==> src/rtl/fc_param_loader.sv <==
// fc_param_loader: streams fixed-point parameter words into the four FC
// parameter RAMs (L1 bias, L1 weights, L2 bias, L2 weights) in ascending
// address order, one word per cycle at full throughput.
module fc_param_loader #(
   parameter int DATA_W = 16,
   parameter int L1_IN  = 120,
   parameter int L1_OUT = 84,
   parameter int L2_OUT = 10,
   parameter int ADDR_W = 14
) (
   input  logic              clk,
   input  logic              rst,
   input  logic              start,
   input  logic              in_valid,
   input  logic [DATA_W-1:0] in_data,
   output logic              in_ready,
   output logic              wr_en,
   output logic [1:0]        wr_sel,
   output logic [ADDR_W-1:0] wr_addr,
   output logic [DATA_W-1:0] wr_data,
   output logic              busy,
   output logic              done
);

   localparam int unsigned LEN_L1B = L1_OUT;
   localparam int unsigned LEN_L1W = L1_IN * L1_OUT;
   localparam int unsigned LEN_L2B = L2_OUT;
   localparam int unsigned LEN_L2W = L1_OUT * L2_OUT;

   typedef enum logic [2:0] {
      IDLE,
      L1_BIAS,
      L1_W,
      L2_BIAS,
      L2_W,
      DONE
   } state_t;

   state_t            state;
   logic [ADDR_W-1:0] cnt;
   logic [ADDR_W-1:0] seg_last;
   logic [1:0]        seg_sel;
   logic              accept;

   // Per-segment last address and target RAM select, decoded from the state
   always_comb begin
      seg_last = '0;
      seg_sel  = 2'd0;
      case (state)
         L1_BIAS: begin seg_last = ADDR_W'(LEN_L1B - 1); seg_sel = 2'd0; end
         L1_W:    begin seg_last = ADDR_W'(LEN_L1W - 1); seg_sel = 2'd1; end
         L2_BIAS: begin seg_last = ADDR_W'(LEN_L2B - 1); seg_sel = 2'd2; end
         L2_W:    begin seg_last = ADDR_W'(LEN_L2W - 1); seg_sel = 2'd3; end
         default: begin seg_last = '0;                   seg_sel = 2'd0; end
      endcase
   end

   assign in_ready = (state inside {L1_BIAS, L1_W, L2_BIAS, L2_W});
   assign accept   = in_valid && in_ready;
   // The final write lands in the first DONE cycle, so stay busy until it is out
   assign busy     = in_ready || ((state == DONE) && wr_en);

   // Load sequencer: segment walk, address counter and registered write port
   always_ff @(posedge clk or posedge rst) begin
      if (rst) begin
         state   <= IDLE;
         cnt     <= '0;
         wr_en   <= 1'b0;
         wr_sel  <= 2'd0;
         wr_addr <= '0;
         wr_data <= '0;
         done    <= 1'b0;
      end else begin
         wr_en <= accept;
         done  <= (state == DONE) && !start;
         if (accept) begin
            wr_sel  <= seg_sel;
            wr_addr <= cnt;
            wr_data <= in_data;
            if (cnt == seg_last) begin
               cnt <= '0;
               case (state)
                  L1_BIAS: state <= L1_W;
                  L1_W:    state <= L2_BIAS;
                  L2_BIAS: state <= L2_W;
                  default: state <= DONE;
               endcase
            end else begin
               cnt <= cnt + 1'b1;
            end
         end
         if ((state == IDLE || state == DONE) && start) begin
            state <= L1_BIAS;
            cnt   <= '0;
         end
      end
   end

endmodule

==> config.mk <==
export PLATFORM = asap7
export DESIGN_NAME = fc_param_loader
export DESIGN_NICKNAME = d
export VERILOG_FILES = /design/src/rtl/fc_param_loader.sv
export SDC_FILE = /design/constraint.sdc
export NUM_CORES = 1
export LEC_CHECK = 0
export BUFFER_PORTS_ARGS = -buffer_cell BUFx2_ASAP7_75t_R
export CAP_MARGIN = 15
export CORE_MARGIN = 2.5
export CORE_UTILIZATION = 55
export CORNER = WC
export CTS_BUF_LIST = BUFx8_ASAP7_75t_R
export DETAILED_ROUTE_END_ITERATION = 8
export PLACE_DENSITY = 0.79
export SLEW_MARGIN = 15
export SYNTH_ARGS = -nofsm -noshare
export SYNTH_HDL_FRONTEND = slang
export SYNTH_SLANG_ARGS = --single-unit
==> constraint.sdc <==
# times in ps, capacitances in fF
create_clock -name clk -period 630 [get_ports clk]
set_input_delay 63 -clock clk [delete_from_list [all_inputs] [get_ports clk]]
set_output_delay 63 -clock clk [all_outputs]
set_load 5 [all_outputs]
==> asap7_excerpts/config.mk <==
# Some lines of asap7/config.mk
# The design's config.mk overrides what is set with ?=.
export DONT_USE_CELLS          = *x1p*_ASAP7* *xp*_ASAP7*
export DONT_USE_CELLS          += SDF* ICG*
export IO_PLACER_H             ?= M4
export IO_PLACER_V             ?= M5
export PLACE_DENSITY ?= 0.60
export MIN_ROUTING_LAYER       ?= M2
export MIN_CLK_ROUTING_LAYER   ?= M4
export MAX_ROUTING_LAYER       ?= M7
==> asap7_excerpts/tech.lef <==
# Some lines of asap7/lef/asap7_tech_1x_201209.lef
LAYER M2
  TYPE ROUTING ;
  DIRECTION HORIZONTAL ;
  WIDTH 0.018 ;
  PITCH 0.045 0.036 ;
END M2
LAYER M3
  TYPE ROUTING ;
  DIRECTION VERTICAL ;
  PITCH 0.036 ;
  WIDTH 0.018 ;
END M3
LAYER M4
  TYPE ROUTING ;
  DIRECTION HORIZONTAL ;
  PITCH 0.048 ;
  WIDTH 0.024 ;
END M4
LAYER M5
  TYPE ROUTING ;
  DIRECTION VERTICAL ;
  PITCH 0.048 ;
  WIDTH 0.024 ;
END M5
LAYER M6
  TYPE ROUTING ;
  DIRECTION HORIZONTAL ;
  PITCH 0.064 ;
  WIDTH 0.032 ;
END M6
LAYER M7
  TYPE ROUTING ;
  DIRECTION VERTICAL ;
  PITCH 0.064 ;
  WIDTH 0.032 ;
  TYPE ROUTING ;
  DIRECTION VERTICAL ;
END M7
# Some lines of asap7/lef/asap7sc7p5t_28_R_1x_220121a.lef
SITE asap7sc7p5t
  CLASS CORE ;
  SIZE 0.054 BY 0.270 ;
END asap7sc7p5t
==> asap7_excerpts/setRC.tcl <==
# Some lines of asap7/setRC.tcl
# kohm/um and fF/um, for estimates until the routed wires are extracted.
set_layer_rc -layer M2 -resistance 4.62311E-02 -capacitance 1.84542E-01
set_layer_rc -layer M3 -resistance 3.63251E-02 -capacitance 1.53955E-01
set_layer_rc -layer M4 -resistance 2.03083E-02 -capacitance 1.89434E-01
set_layer_rc -layer M5 -resistance 1.93005E-02 -capacitance 1.71593E-01
set_layer_rc -layer M6 -resistance 1.18619E-02 -capacitance 1.76146E-01
set_layer_rc -layer M7 -resistance 1.25311E-02 -capacitance 1.47030E-01
set_wire_rc -signal -resistance 3.23151E-02 -capacitance 1.73323E-01
set_wire_rc -clock -resistance 5.13971E-02 -capacitance 1.44549E-01
==> asap7_excerpts/cells.lib <==
/* An excerpt, not the whole library; the values are those that the flow read. It holds, for a
   selection of cell families, the type with the most instances after synthesis of the first run. It
   also covers part of the worst setup path after layout of the first run. Delay tables are given
   for some arcs of that path. Of an arc's conditions, only those that set its delay on the path are
   kept. Further tables are examples, with their first few index points only. All files have the
   units and conditions of the first. Everything else is left out. */
/* asap7/lib/NLDM/asap7sc7p5t_INVBUF_RVT_SS_nldm_220122.lib.gz */
library (asap7sc7p5t_INVBUF_RVT_SS_nldm_211120) {
  delay_model : table_lookup;
  capacitive_load_unit (1,ff);
  leakage_power_unit : "1pW";
  time_unit : "1ps";
  voltage_unit : "1V";
  input_threshold_pct_fall : 50;
  input_threshold_pct_rise : 50;
  nom_temperature : 100;
  nom_voltage : 0.63;
  output_threshold_pct_fall : 50;
  output_threshold_pct_rise : 50;
  slew_lower_threshold_pct_fall : 10;
  slew_lower_threshold_pct_rise : 10;
  slew_upper_threshold_pct_fall : 90;
  slew_upper_threshold_pct_rise : 90;
  operating_conditions (PVT_0P63V_100C) {
    process : 1;
    temperature : 100;
    voltage : 0.63;
  }
  lu_table_template (delay_template_7x7_x1) {
    variable_1 : input_net_transition;
    variable_2 : total_output_net_capacitance;
  }
  cell (BUFx2_ASAP7_75t_R) {
    area : 0.0729;
    pin (Y) {
      direction : output;
      function : "A";
      timing () {
        related_pin : "A";
        timing_sense : positive_unate;
        timing_type : combinational;
        cell_rise (delay_template_7x7_x1) {
          index_1 ("5, 10, 20, 40, 80, 160, 320");
          index_2 ("1.44, 2.88, 5.76, 11.52, 23.04, 46.08, 92.16");
          values ( \
            "24.4071, 29.7048, 39.3654, 58.0474, 95.0163, 168.819, 316.285", \
            "26.3042, 31.6256, 41.1868, 59.9505, 96.839, 170.67, 318.201", \
            "29.897, 35.1704, 44.8399, 63.53, 100.531, 174.337, 321.807", \
            "36.702, 41.9959, 51.6744, 70.2806, 107.291, 181.112, 328.579", \
            "46.8935, 52.3365, 62.1418, 80.8792, 117.768, 191.583, 339.081", \
            "60.9308, 66.7068, 76.5867, 95.437, 132.318, 205.994, 353.48", \
            "79.8397, 86.3696, 96.8407, 115.442, 152.355, 226.391, 373.977" \
          );
        }
      }
    }
    pin (A) {
      direction : input;
      capacitance : 0.5065;
    }
  }
  cell (INVx1_ASAP7_75t_R) {
    area : 0.04374;
    leakage_power () {
      value : 707.158;
    }
    pin (Y) {
      direction : output;
      function : "!A";
    }
    pin (A) {
      direction : input;
      capacitance : 0.578766;
    }
  }
}
/* asap7/lib/NLDM/asap7sc7p5t_OA_RVT_SS_nldm_211120.lib.gz */
library (asap7sc7p5t_OA_RVT_SS_nldm_211120) {
  lu_table_template (delay_template_7x7_x1) {
    variable_1 : input_net_transition;
    variable_2 : total_output_net_capacitance;
  }
  power_lut_template (power_template_7x7_x1) {
    variable_1 : input_transition_time;
    variable_2 : total_output_net_capacitance;
  }
  cell (OA21x2_ASAP7_75t_R) {
    area : 0.10206;
    leakage_power () {
      value : 2495.68;
    }
    pin (Y) {
      direction : output;
      function : "(A1 * B) + (A2 * B)";
      timing () {
        related_pin : "B";
        timing_sense : positive_unate;
        timing_type : combinational;
        when : "(A1 * !A2)";
        cell_rise (delay_template_7x7_x1) {
          index_1 ("5, 10, 20, 40, 80, 160, 320");
          index_2 ("1.44, 2.88, 5.76, 11.52, 23.04, 46.08, 92.16");
          values ( \
            "31.3748, 37.1879, 47.3201, 66.2706, 103.404, 177.302, 324.842", \
            "32.7354, 38.5181, 48.6489, 67.6206, 104.745, 178.646, 326.18", \
            "35.238, 41.0318, 51.1656, 70.1338, 107.277, 181.18, 328.713", \
            "40.1875, 45.9779, 56.11, 75.0625, 112.223, 186.125, 333.661", \
            "48.4416, 54.4008, 64.7197, 83.7389, 120.904, 194.813, 342.381", \
            "60.4605, 66.692, 77.1917, 96.3661, 133.995, 207.638, 355.171", \
            "77.876, 84.6309, 95.6108, 115.022, 152.373, 226.569, 374.313" \
          );
        }
      }
      internal_power () {
        related_pin : "B";
        when : "(!A1 * A2)";
        rise_power (power_template_7x7_x1) {
          index_1 ("5, 10");
          index_2 ("1.44, 2.88, 5.76");
          values ( \
            "0.137654, 0.143701, 0.149335", \
            "0.135728, 0.141562, 0.147293" \
          );
        }
      }
    }
    pin (A1) {
      direction : input;
      capacitance : 0.513005;
    }
    pin (A2) {
      direction : input;
      capacitance : 0.542924;
    }
    pin (B) {
      direction : input;
      capacitance : 0.531608;
    }
  }
}
/* asap7/lib/NLDM/asap7sc7p5t_SEQ_RVT_SS_nldm_220123.lib */
library (asap7sc7p5t_SEQ_RVT_SS_nldm_220123) {
  lu_table_template (delay_template_7x7) {
    variable_1 : input_net_transition;
    variable_2 : total_output_net_capacitance;
  }
  power_lut_template (passive_power_template_7x1) {
    variable_1 : input_transition_time;
  }
  cell (DFFASRHQNx1_ASAP7_75t_R) {
    area : 0.37908;
    leakage_power () {
      value : 4004.39;
    }
    pin (QN) {
      direction : output;
      function : "IQN";
      timing () {
        related_pin : "CLK";
        timing_sense : non_unate;
        timing_type : rising_edge;
        cell_rise (delay_template_7x7) {
          index_1 ("5, 10, 20, 40, 80, 160, 320");
          index_2 ("0.72, 1.44, 2.88, 5.76, 11.52, 23.04, 46.08");
          values ( \
            "75.4111, 83.5419, 97.0244, 119.339, 158.132, 232.379, 380.235", \
            "77.2531, 85.3986, 98.8772, 121.191, 159.987, 234.236, 382.081", \
            "80.9714, 89.1247, 102.605, 124.919, 163.711, 237.961, 385.814", \
            "87.9139, 96.0466, 109.524, 131.846, 170.7, 245.036, 392.446", \
            "98.813, 106.946, 120.426, 142.748, 181.592, 255.913, 403.476", \
            "114.235, 122.371, 135.837, 158.144, 196.988, 271.286, 418.959", \
            "135.732, 143.872, 157.338, 179.663, 218.5, 292.651, 440.443" \
          );
        }
      }
    }
    pin (CLK) {
      direction : input;
      capacitance : 0.433982;
      internal_power () {
        when : "(!D * !RESETN * !SETN * !QN)";
        rise_power (passive_power_template_7x1) {
          index_1 ("5, 10, 20");
          values ( \
            "0.212268, 0.210696, 0.208206" \
          );
        }
      }
    }
    pin (D) {
      direction : input;
      capacitance : 0.527811;
    }
    pin (RESETN) {
      direction : input;
      capacitance : 0.704025;
    }
    pin (SETN) {
      direction : input;
      capacitance : 1.02641;
    }
    ff (IQN,IQNN) {
      clear : "!SETN";
      clocked_on : "CLK";
      next_state : "!D";
      preset : "!RESETN";
    }
  }
}
* Yosys cells after proc, flatten, opt, wreduce, memory -nomap -nowiden
Index checks and enable logic that the tools add are counted.
** Cells by class
- Add/sub/neg operators :: 1
- Equality and inequality tests :: 6
- Muxes and demuxes :: 9
- Reductions and logical operators :: 12
** Operators by type and width (count)
- $pmux W14 S4 :: 1
- $mux W14 :: 3
- $add A14 B1 Y14 const B :: 1
- $eq A14 B14 Y1 :: 1
- $mux W3 :: 3
- $pmux W3 S3 :: 1
- $eq A3 B2 Y1 const B :: 2
- $eq A3 B3 Y1 const B :: 2
- $pmux W2 S3 :: 1
- $logic_and A1 B1 Y1 :: 4
- $reduce_bool A2 Y1 :: 2
- $reduce_bool A4 Y1 :: 1
- $eq A3 B1 Y1 const B :: 1
- $logic_not A3 Y1 :: 1
- $logic_or A1 B1 Y1 :: 2
- $reduce_and A2 Y1 :: 1
- $logic_not A1 Y1 :: 1
** Word-level totals
- Register bits after elaboration :: 51
- Input bits :: 20
- Logic and storage cells :: 35

* Depth between registers and ports, before layout
Gate-level depths: netlist of the first run.
- Depth after elaboration :: 6
- Gate-level depth with buffers :: 9
- Gate-level depth less buffers :: 6

* Worst setup path after synthesis of the first run
No wires, ideal clock.
- Kind :: flip-flop to flip-flop
- Start :: register state[1]
- End :: register cnt[6]
- Library setup time :: 33.9 ps
- Arrival time :: 457.8 ps
- Path slack :: 138.2 ps
- Stages on the path, launching flop included :: 8
- Period minus slack after synthesis :: 491.8 ps
- Cell sequence :: DFFASRHQNx1 -> INVx1 -> OR4x1 -> OA211x2 -> BUFx2 -> OR4x1 -> XOR2x2 -> AND2x2
** Between the ends
- Cells in the longest elaborated chain, start to end :: 6
- Elaborated cells on any way between the ends :: 16
- Classes of those cells :: 6 x eq/ne; 4 x mux; 6 x reduce/logical
** RTL lines
- start, declared :: line 39 : state_t state;
- start signal, assigned :: line 66 : state <= IDLE;
- start signal, assigned :: line 83 : L1_BIAS: state <= L1_W;
- start signal, assigned :: line 84 : L1_W: state <= L2_BIAS;
- $eq A3 B3 Y1, or another cell as far along :: line 49, 58
- $pmux W14 S4 :: line 49 : case (state)
- $eq A14 B14 Y1 :: line 80 : if (cnt == seg_last) begin
- $mux W14 :: line 80
- $mux W14 :: line 76 : if (accept) begin
- $mux W14 :: line 92 : if ((state == IDLE || state == DONE) && start) begin
- end signal, assigned :: line 89 : cnt <= cnt + 1'b1;
- end, declared :: line 40 : logic [ADDR_W-1:0] cnt;
Several ways; a longest one is shown, not always the timed one. The select of a mux whose other input is x is not followed.
A chain may end at the register's enable or synchronous reset.

* Worst setup path after layout of the first run
- Start :: register state[2]
- End :: register wr_addr[3]
** Between the ends
- Cells in the longest elaborated chain, start to end :: 3
- Elaborated cells on any way between the ends :: 6
- Classes of those cells :: 4 x eq/ne; 2 x reduce/logical
** RTL lines
- $eq A3 B1 Y1, or another cell as far along :: line 58 : assign in_ready = (state inside {L1_BIAS, L1_W, L2_BIAS, L2_W});
- $reduce_bool A4 Y1 * :: line 58
- $logic_and A1 B1 Y1 * :: line 59 : assign accept = in_valid && in_ready;
- end signal, assigned :: line 78 : wr_addr <= cnt;
- end, declared :: line 19 : output logic [ADDR_W-1:0] wr_addr,
Every way passes the cells marked *; elsewhere a longest branch is shown, timed or not.

* The excerpt's cells in the synthesized netlist of the first run
** Instances and area
- DFFASRHQNx1 :: count 51, total area 19.333 µm²
- INVx1 :: count 45, total area 1.968 µm²
- OA21x2 :: count 37, total area 3.776 µm²
- BUFx2 :: count 16, total area 1.166 µm²
- other types (27) :: count 138, total area 14.580 µm²
- total :: count 287, total area 40.824 µm²

* Worst setup path after layout of the first run, arc by arc
Loads are pin plus wire capacitance. Wire resistance can move a delay away from a plain table lookup.
** Start of the path
- Kind :: flip-flop to flip-flop
- Launch clock arrival :: 71.0 ps
** Arcs
- DFFASRHQNx1 :: timing arc CLK -> QN, edge in and out rise -> rise, input wire delay 0.0 ps, input transition 29.4 ps, fanout 1, load 0.72 fF, arc delay 84.2 ps, arrival at the output 155.2 ps
- BUFx2 :: timing arc A -> Y, edge in and out rise -> rise, input wire delay 0.1 ps, input transition 29.3 ps, fanout 19, load 16.81 fF, arc delay 83.0 ps, arrival at the output 238.3 ps
- XNOR2x2 :: timing arc A -> Y, edge in and out rise -> fall, input wire delay 1.3 ps, input transition 130.6 ps, fanout 2, load 1.61 fF, arc delay 79.7 ps, arrival at the output 319.3 ps
- NAND2x1 :: timing arc B -> Y, edge in and out fall -> rise, input wire delay 0.1 ps, input transition 21.3 ps, fanout 12, load 10.32 fF, arc delay 79.2 ps, arrival at the output 398.6 ps
- INVx2 :: timing arc A -> Y, edge in and out rise -> fall, input wire delay 2.3 ps, input transition 173.2 ps, fanout 25, load 20.53 fF, arc delay 109.1 ps, arrival at the output 509.9 ps
- NAND2x1 :: timing arc B -> Y, edge in and out fall -> rise, input wire delay 10.8 ps, input transition 157.2 ps, fanout 1, load 0.79 fF, arc delay 42.1 ps, arrival at the output 562.9 ps
- OA21x2 :: timing arc B -> Y, edge in and out rise -> rise, input wire delay 0.1 ps, input transition 48.5 ps, fanout 1, load 0.59 fF, arc delay 38.5 ps, arrival at the output 601.4 ps
** End of the path
- Arrival time :: 601.5 ps
- Data required time :: 671.7 ps
- Path slack :: 70.2 ps

==> results of run 1 <==
==> report_power, final <==
part	internal [mW]	switching [mW]
sequential	0.0466	0.000953
clock	0.0234	0.0261
combinational	0.00241	0.00484
==> flip-flops by register name (all words and copies together) (netlist names) <==
register	count
wr_en	1
wr_addr	14
state	3
cnt	14
wr_sel	2
wr_data	16
done	1
==> logic make-up (layout without fill, tap and decap cells) <==
family	Yosys count	after routing	share of synthesized area
buffers and inverters	70	118	0.1014
DFF	51	51	0.4736
xor gates and xnor gates	10	10	0.03964
and+or+nand+nor	71	71	0.1714
other	1	51	0.001071
AOI/OAI and AO/OA	84	84	0.2129
==> Yosys cell counts <==
master,number,area share
DFFASRHQNx1,51,0.47
INVx1,45,0.048
OA21x2,37,0.093
AO21x1,25,0.054
NAND2x1,20,0.043
BUFx2,16,0.029
OR4x1,13,0.033
AND2x2,8,0.017
OAI21x1,8,0.023
AND3x1,7,0.015
XOR2x2,7,0.028
OA211x2,6,0.017
OR3x1,6,0.013
AND4x1,5,0.013
BUFx3,5,0.011
AOI21x1,3,0.0086
NAND3x1,3,0.012
NOR3x1,3,0.012
OR2x2,3,0.0064
OR5x1,3,0.0086
AO32x1,2,0.0057
XNOR2x2,2,0.0079
AO221x1,1,0.0036
AOI22x1,1,0.0036
BUFx12f,1,0.0064
BUFx6f,1,0.0036
INVx2,1,0.0014
INVx5,1,0.0025
OA31x2,1,0.0054
TIEHIx1,1,0.0011
XNOR2x1,1,0.0043
==> critical path, stage by stage, from the launching register on <==
cell,delay [ps]
DFFASRHQNx1,84
BUFx2,83
XNOR2x2,80
NAND2x1,79
INVx2,109
NAND2x1,42
OA21x2,38
==> layer usage <==
metal | vias up | wire length, um
M4 | 45 | 78
M5 | 0 | 44
M1 | 1093 | -
M6 | 0 | 0
M3 | 150 | 440
M7 | - | 0
M2 | 1572 | 292
==> layout make-up <==
cell class | count | area share
inverter | 47 | 0.04395
tie | 51 | 0.04574
clock buffer | 5 | 0.01794
multi-input combinational | 165 | 0.3549
timing repair buffer | 63 | 0.09417
sequential | 51 | 0.3964
clock inverter | 3 | 0.009865
tap | 62 | 0.03707
==> worst paths after layout <==
check / cells past startpoint / slack, ps / end
setup reg to reg: 6 / 70 / wr_addr[3]
min in group asynchronous: 2 / 35 / cnt[7]
setup / recovery: 6 / 70 / wr_addr[3]
hold reg to reg: 1 / 86 / wr_addr[0]
max in group asynchronous: 3 / 430 / wr_data[12]
hold / removal: 2 / 22 / wr_data[6]
==> flow_summary.ini, run 1 <==
[cells_and_area]
seqCellArea_sq_um = 19.33
fill_cells = 417
drive_gt1_frac = 0.3584
most-common-layout-cells = BUFx2 (63), DFFASRHQNx1 (51), TIEHIx1 (51)
final_common_cell = BUFx2
multi_input_area_sq_um = 17.31
num-nets-final = 404
n_antenna_cell = 0
design_area_sq_um = 48.77
synthToLayoutAreaGrowth_pct = 19.46
utilization = 0.6829
fin_cells = 447

[die]
core_sq_um = 71.41
die_x_um = 13.62
die_area_sq_um = 185.4
rows = 31
die_h_um = 13.62
io_pins = 56
start_util = 0.5717

[logic_synthesis]
synth-seq-area-share = 0.4736
synth.avg_cell_area_sq_um = 0.1422
ys_ff_latch = 51
synth_area_sq_um = 40.82
netlist_instances = 287
synth.distinct_cells = 31
yosysWarnings = 1

[global_route]
gr-usage-m2 = 0.1162
grt-busiest-layer = M3
m3_usage = 0.1195
grt_start_max_net_pins = 29
grt-ovfl-total = 0
grt_pass1_vias = 2661
m4_usage = 0.01799
track_usage = 0.05638
grt_pass1_wl_um = 1345

[cts]
cts_tree = built
path_clk_slew_ps = 31
clock_path_buffers = 2
numCtsBuffers = 5
cts_sinks = 51
postCtsHoldBufs = 0
clock_latency_ps = 71
clock_tree.root_cell = BUFx8
htree_levels = 2
postCtsSetupBuffers = 0
post_cts_resize_count = 0

[worst_setup_path]
reg2reg_from = state[2]
cp_max_fo = 25
endpoint_kind = flip-flop
required_ps = 672
arrival_ps = 601
crit_type = reg -> reg
cp-startpoint = state[2]
critPathLaunchType = flip-flop

[timing]
fin_worst_skew_ps = 4.854
finalCritPeriodShare = 0.8885
layout_min_cycle_time_ps = 559.8
max_slew.worst_pin.slew_ps = 186.4
rsz0062_at_grt = no
fin_setup_tns_ps = 0
relSlewSlack = 0.4175
whs_ps = 21.66
worst_slack_ps = 70.25
finalHoldViolations = 0
finalMaxSlewViolations = 0
finalSetupViolCount = 0
fmax_ghz = 1.787

[run_status]
status = completed

[routing]
via_per_inst = 6.398
drt-wirelength-per-cell_um = 1.913
drtIter0Drc = 124
first_pass_iters = 2
wirelength_um = 855
ant_nets = 0
drc_errors = 0
via_count = 2860

[place]
portBuffers = 55
place.gp.congestion = 0.5530
dpl_cell_area_sq_um = 47.41
dp_hpwl_um = 657.7
pre_cts_slack_ps = 84.34
placed_cells = 439

[worst_hold_path]
min-delay-start = in_data[6]
hold_class = in -> reg

[pwr]
ir_drop_mv = 1.263
cellLeakagePower_nw = 560.1
total_power_mw = 0.1048
power_density_nw_per_um2 = 2149

[job]
cap_viol_max_count = 0
Note: power is estimated with default switching activity, not from simulation.
==> inputs of run 2 (changes only) <==
--- a/config.mk
+++ b/config.mk
@@ -10,7 +10,7 @@
 export CORE_MARGIN = 2.5
 export CORE_UTILIZATION = 55
 export CORNER = WC
-export CTS_BUF_LIST = BUFx8_ASAP7_75t_R
+export CTS_BUF_LIST = BUFx16f_ASAP7_75t_R
 export DETAILED_ROUTE_END_ITERATION = 8
 export PLACE_DENSITY = 0.79
 export SLEW_MARGIN = 15
==> flow_summary.ini, run 2 (synthesis results as in run 1) <==
[worst_setup_path]
endpoint_kind = flip-flop
cpPeakStageDelay_ps = 111
critPathTopFamily = buffers and inverters
critPathLaunchType = flip-flop
crit_type = reg -> reg
crit_top_cell = NAND2x1
slowest_stage = INVx2
required_ps = 654
path_cells = BUFx2 > XNOR2x2 > NAND2x1 > INVx2 > NAND2x1 > OA21x2
cp_max_fo = 25
arrival_ps = 580
crit_buf_inv = 2

[cts]
postCtsSetupBuffers = 0
cts_tree = built
clock_latency_ps = 58
clock_tree.root_cell = BUFx16f
post_cts_resize_count = 0
htree_levels = 2
path_clk_slew_ps = 19
numCtsBuffers = 5
cts_sinks = 51
postCtsHoldBufs = 0
clock_path_buffers = 2

[timing]
fmax_ghz = 1.799
finalSetupViolCount = 0
max_slew.worst_pin.slew_ps = 185.8
finalCritPeriodShare = 0.8822
finalHoldViolations = 0
finalMaxSlewViolations = 0
relSlewSlack = 0.4195
fin_setup_tns_ps = 0
rsz0062_at_grt = no
fin_worst_skew_ps = 4.365
layout_min_cycle_time_ps = 555.8

[pwr]
cellLeakagePower_nw = 579.0
ir_drop_mv = 2.600
power_density_nw_per_um2 = 2636

[routing]
ant_nets = 0
drt-wirelength-per-cell_um = 1.913
via_per_inst = 6.450
drc_errors = 0
via_count = 2883
first_pass_iters = 3
wirelength_um = 855
drtIter0Drc = 156

[cells_and_area]
multi_input_area_sq_um = 17.31
synthToLayoutAreaGrowth_pct = 21.25
utilization = 0.6931
drive_gt1_frac = 0.3584
final_common_cell = BUFx2
top_regs = wr_data x16, cnt x14, wr_addr x14
top_register = wr_data
n_antenna_cell = 0
fill_cells = 405
most-common-layout-cells = BUFx2 (63), DFFASRHQNx1 (51), TIEHIx1 (51)
seqCellArea_sq_um = 19.33
largest_reg_flops = 16
num-nets-final = 404

[global_route]
grt_pass1_vias = 2669
track_usage = 0.05661
grt_start_max_net_pins = 29
grt-ovfl-total = 0
grt_pass1_wl_um = 1352

[place]
place.gp.congestion = 0.5530
portBuffers = 55
dp_hpwl_um = 657.7

[die]
io_pins = 56
die_area_sq_um = 185.4
core_sq_um = 71.41
start_util = 0.5717
die_x_um = 13.62
rows = 31
die_h_um = 13.62

[run_status]
status = completed

[worst_hold_path]
hold_class = in -> reg

[job]
cap_viol_max_count = 0
-- run 2: changes by cell type in the layout (fill, tap and decap cells not counted) --
cell | before | now
BUFx16f | 0 | 5
BUFx8 | 5 | 0
-- run 2: worst register-to-register path, stage by stage, from the launching register on --
cell and delay (ps):
DFFASRHQNx1 81, BUFx2 83, XNOR2x2 81, NAND2x1 79
INVx2 113, NAND2x1 47, OA21x2 38
-- run 2: power breakdown --
part	switching [mW]	internal (mW)	total, mW
sequential	0.000950	0.0470	0.0480
clock	0.0298	0.0450	0.0748
combinational	0.00485	0.00241	0.00769
total	0.0356	0.0943	0.130
-- run 2: per-layer routing --
metal | routed length (um) | part of all wire | track usage | up-vias
M3 | 442 | 0.52 | 0.1210 | 176
M5 | 44 | 0.051 | 0.01878 | 0
M6 | 0 | 0 | 0 | 0
M2 | 286 | 0.33 | 0.1162 | 1568
M4 | 81 | 0.095 | 0.01799 | 46
M1 | - | - | - | 1093
M7 | 0 | 0 | 0 | -
-- run 2: final timing paths --
check | start | endpoint | slack (ps) | cells past startpoint
worst max-delay path | state[2] | wr_addr[1] | 74 | 6
worst min-delay path | in_data[11] | wr_data[11] | 40 | 2
worst max register to register | state[2] | wr_addr[1] | 74 | 6
worst min register to register | wr_addr[0] | wr_addr[0] | 86 | 1
max in group asynchronous | rst | wr_data[12] | 411 | 3
min in group asynchronous | rst | cnt[7] | 54 | 2
-- run 2: area by class of cell --
| cell class | count | area share |
|---|---|---|
| flip-flops and latches | 51 | 0.3906 |
| multi-input cells | 165 | 0.3496 |
| repair buffers | 63 | 0.09278 |
| tie cells | 51 | 0.04507 |
| inverters | 47 | 0.04330 |
| well taps | 62 | 0.03652 |
| clock buffers | 5 | 0.03240 |
| clock inverters | 3 | 0.009720 |
-- run 2: stage by stage --
stage          hold slack (ps)  power [mW]  std cells  worst slack (ps)  area (sq um)
2_1_floorplan            72.72     0.05459        337             138.2         43.01
3_3_place_gp             86.29     0.05646        439             96.27         47.41
3_5_place_dp             85.67     0.05653        439             84.34         47.41
4_1_cts                  40.52      0.1310        447             81.95         49.50
5_1_grt                  38.90      0.1339        447             58.65         49.50
6_report                 39.85      0.1305        447             74.21         49.50
==> inputs of run 3 (changes only) <==
--- a/config.mk
+++ b/config.mk
@@ -13,6 +13,7 @@
 export CTS_BUF_LIST = BUFx16f_ASAP7_75t_R
 export DETAILED_ROUTE_END_ITERATION = 8
 export PLACE_DENSITY = 0.79
+export RECOVER_POWER = 25
 export SLEW_MARGIN = 15
 export SYNTH_ARGS = -nofsm -noshare
 export SYNTH_HDL_FRONTEND = slang
==> flow_summary.ini, run 3 (synthesis results as in run 1) <==
[timing]
rsz0062_at_grt = no
finalHoldViolations = 0
layout_min_cycle_time_ps = 555.8
fin_setup_tns_ps = 0
fin_worst_skew_ps = 4.365
fmax_ghz = 1.799
max_slew.worst_pin.slew_ps = 361.3
finalSetupViolCount = 0
finalCritPeriodShare = 0.8822
relSlewSlack = -0.1291
finalMaxSlewViolations = 29
worst_slack_ps = 74.21

[global_route]
grt_pass1_vias = 2669
track_usage = 0.05661
grt_pass1_wl_um = 1352
grt-ovfl-total = 0
grt_start_max_net_pins = 29

[routing]
routedLengthm2_um = 286
first_pass_iters = 3
wirelength_um = 855
wl_m4_um = 81
drtIter0Drc = 156
via_count = 2883
via_per_inst = 6.450
drt-wirelength-per-cell_um = 1.913
ant_nets = 0
drc_errors = 0
routed-wl-m3_um = 442
top_layer_used = M5

[cts]
postCtsSetupBuffers = 0
postCtsHoldBufs = 0
cts_tree = built
cts_sinks = 51
clock_tree.root_cell = BUFx16f
post_cts_resize_count = 0
clock_latency_ps = 58
clock_path_buffers = 2
numCtsBuffers = 5
htree_levels = 2
path_clk_slew_ps = 19

[cells_and_area]
n_antenna_cell = 0
top_register = wr_data
top_regs = wr_data x16, cnt x14, wr_addr x14
fill_cells = 406
drive_gt1_frac = 0.3558
design_area_sq_um = 49.48
multi_input_area_sq_um = 17.31
seqCellArea_sq_um = 19.33
fin_cells = 447
most-common-layout-cells = BUFx2 (63), DFFASRHQNx1 (51), TIEHIx1 (51)
largest_reg_flops = 16
num-nets-final = 404
final_common_cell = BUFx2
synthToLayoutAreaGrowth_pct = 21.21

[worst_hold_path]
min-delay-start = in_data[11]
whs_endpoint = wr_data[11]
min_delay_path_depth = 2
hold_class = in -> reg

[die]
rows = 31
die_x_um = 13.62
die_area_sq_um = 185.4
start_util = 0.5717
io_pins = 56
die_h_um = 13.62
core_sq_um = 71.41

[worst_setup_path]
arrival_ps = 580
endpoint_kind = flip-flop
critPathLaunchType = flip-flop
reg2reg_from = state[2]
required_ps = 654
cp_max_fo = 25
rr_worst_depth = 6
rr_endpoint = wr_addr[1]
crit_type = reg -> reg
r2r_setup_slack_ps = 74

[run_status]
status = finished, violations left
violations = slew limit

[pwr]
power_density_nw_per_um2 = 2637
cellLeakagePower_nw = 578.6
ir_drop_mv = 2.600

[place]
placed_cells = 439
pre_cts_slack_ps = 84.34
dpl_cell_area_sq_um = 47.41
dp_hpwl_um = 657.7
place.gp.congestion = 0.5530
portBuffers = 55

[job]
cap_viol_max_count = 0
run 3: cell count changes in the layout (fill, tap and decap cells not counted):
| cell | before | now |
|---|---|---|
| INVx1 | 44 | 45 |
| INVx2 | 2 | 1 |
run 3: per-stage QoR:
| step | hold WS, ps | power, mW | utilization |
|---|---|---|---|
| after detailed placement | 85.67 | 0.05653 | 0.6639 |
| after floorplan | 72.72 | 0.05459 | - |
| after CTS | 40.52 | 0.1310 | 0.6931 |
| after global routing | 38.90 | 0.1339 | 0.6929 |
| final | 39.85 | 0.1305 | 0.6929 |
| after global placement | 86.29 | 0.05646 | 0.6639 |
run 3: critical path, cell delays in order (launching register included):
cell and delay, ps:
DFFASRHQNx1 81, BUFx2 83, XNOR2x2 80, NAND2x1 79
INVx2 111, NAND2x1 39, OA21x2 38
run 3: how the worst max path moves through the flow:
stage              from         end  cells after the start
4_1_cts        state[2]  wr_addr[9]                      6
2_1_floorplan  state[1]      cnt[6]                      7
6_report       state[2]  wr_addr[1]                      6
3_3_place_gp   state[1]      cnt[3]                      7
3_5_place_dp   state[2]  wr_addr[9]                      6
5_1_grt        state[2]  wr_addr[5]                      6
run 3: final cells by class:
type                            count  share of cell area
Clock buffer                        5             0.03241
Clock inverter                      3            0.009723
Inverter                           47             0.04302
Multi-Input combinational cell    165              0.3497
Sequential cell                    51              0.3907
Tap cell                           62             0.03654
Tie cell                           51             0.04508
Timing Repair Buffer               63             0.09281
run 3: per-layer routing:
layer | vias to the layer above | track usage
M7 | - | 0
M6 | 0 | 0
M5 | 0 | 0.01878
M4 | 46 | 0.01799
M3 | 176 | 0.1210
M2 | 1568 | 0.1162
M1 | 1093 | -
run 3: power breakdown:
part | switching (mW) | leakage (nW) | total (mW) | internal, mW
logic | 0.00484 | 433 | 0.00768 | 0.00241
registers | 0.000950 | 106 | 0.0480 | 0.0470
clock network | 0.0298 | 39.7 | 0.0748 | 0.0450
total | 0.0356 | 579 | 0.131 | 0.0944
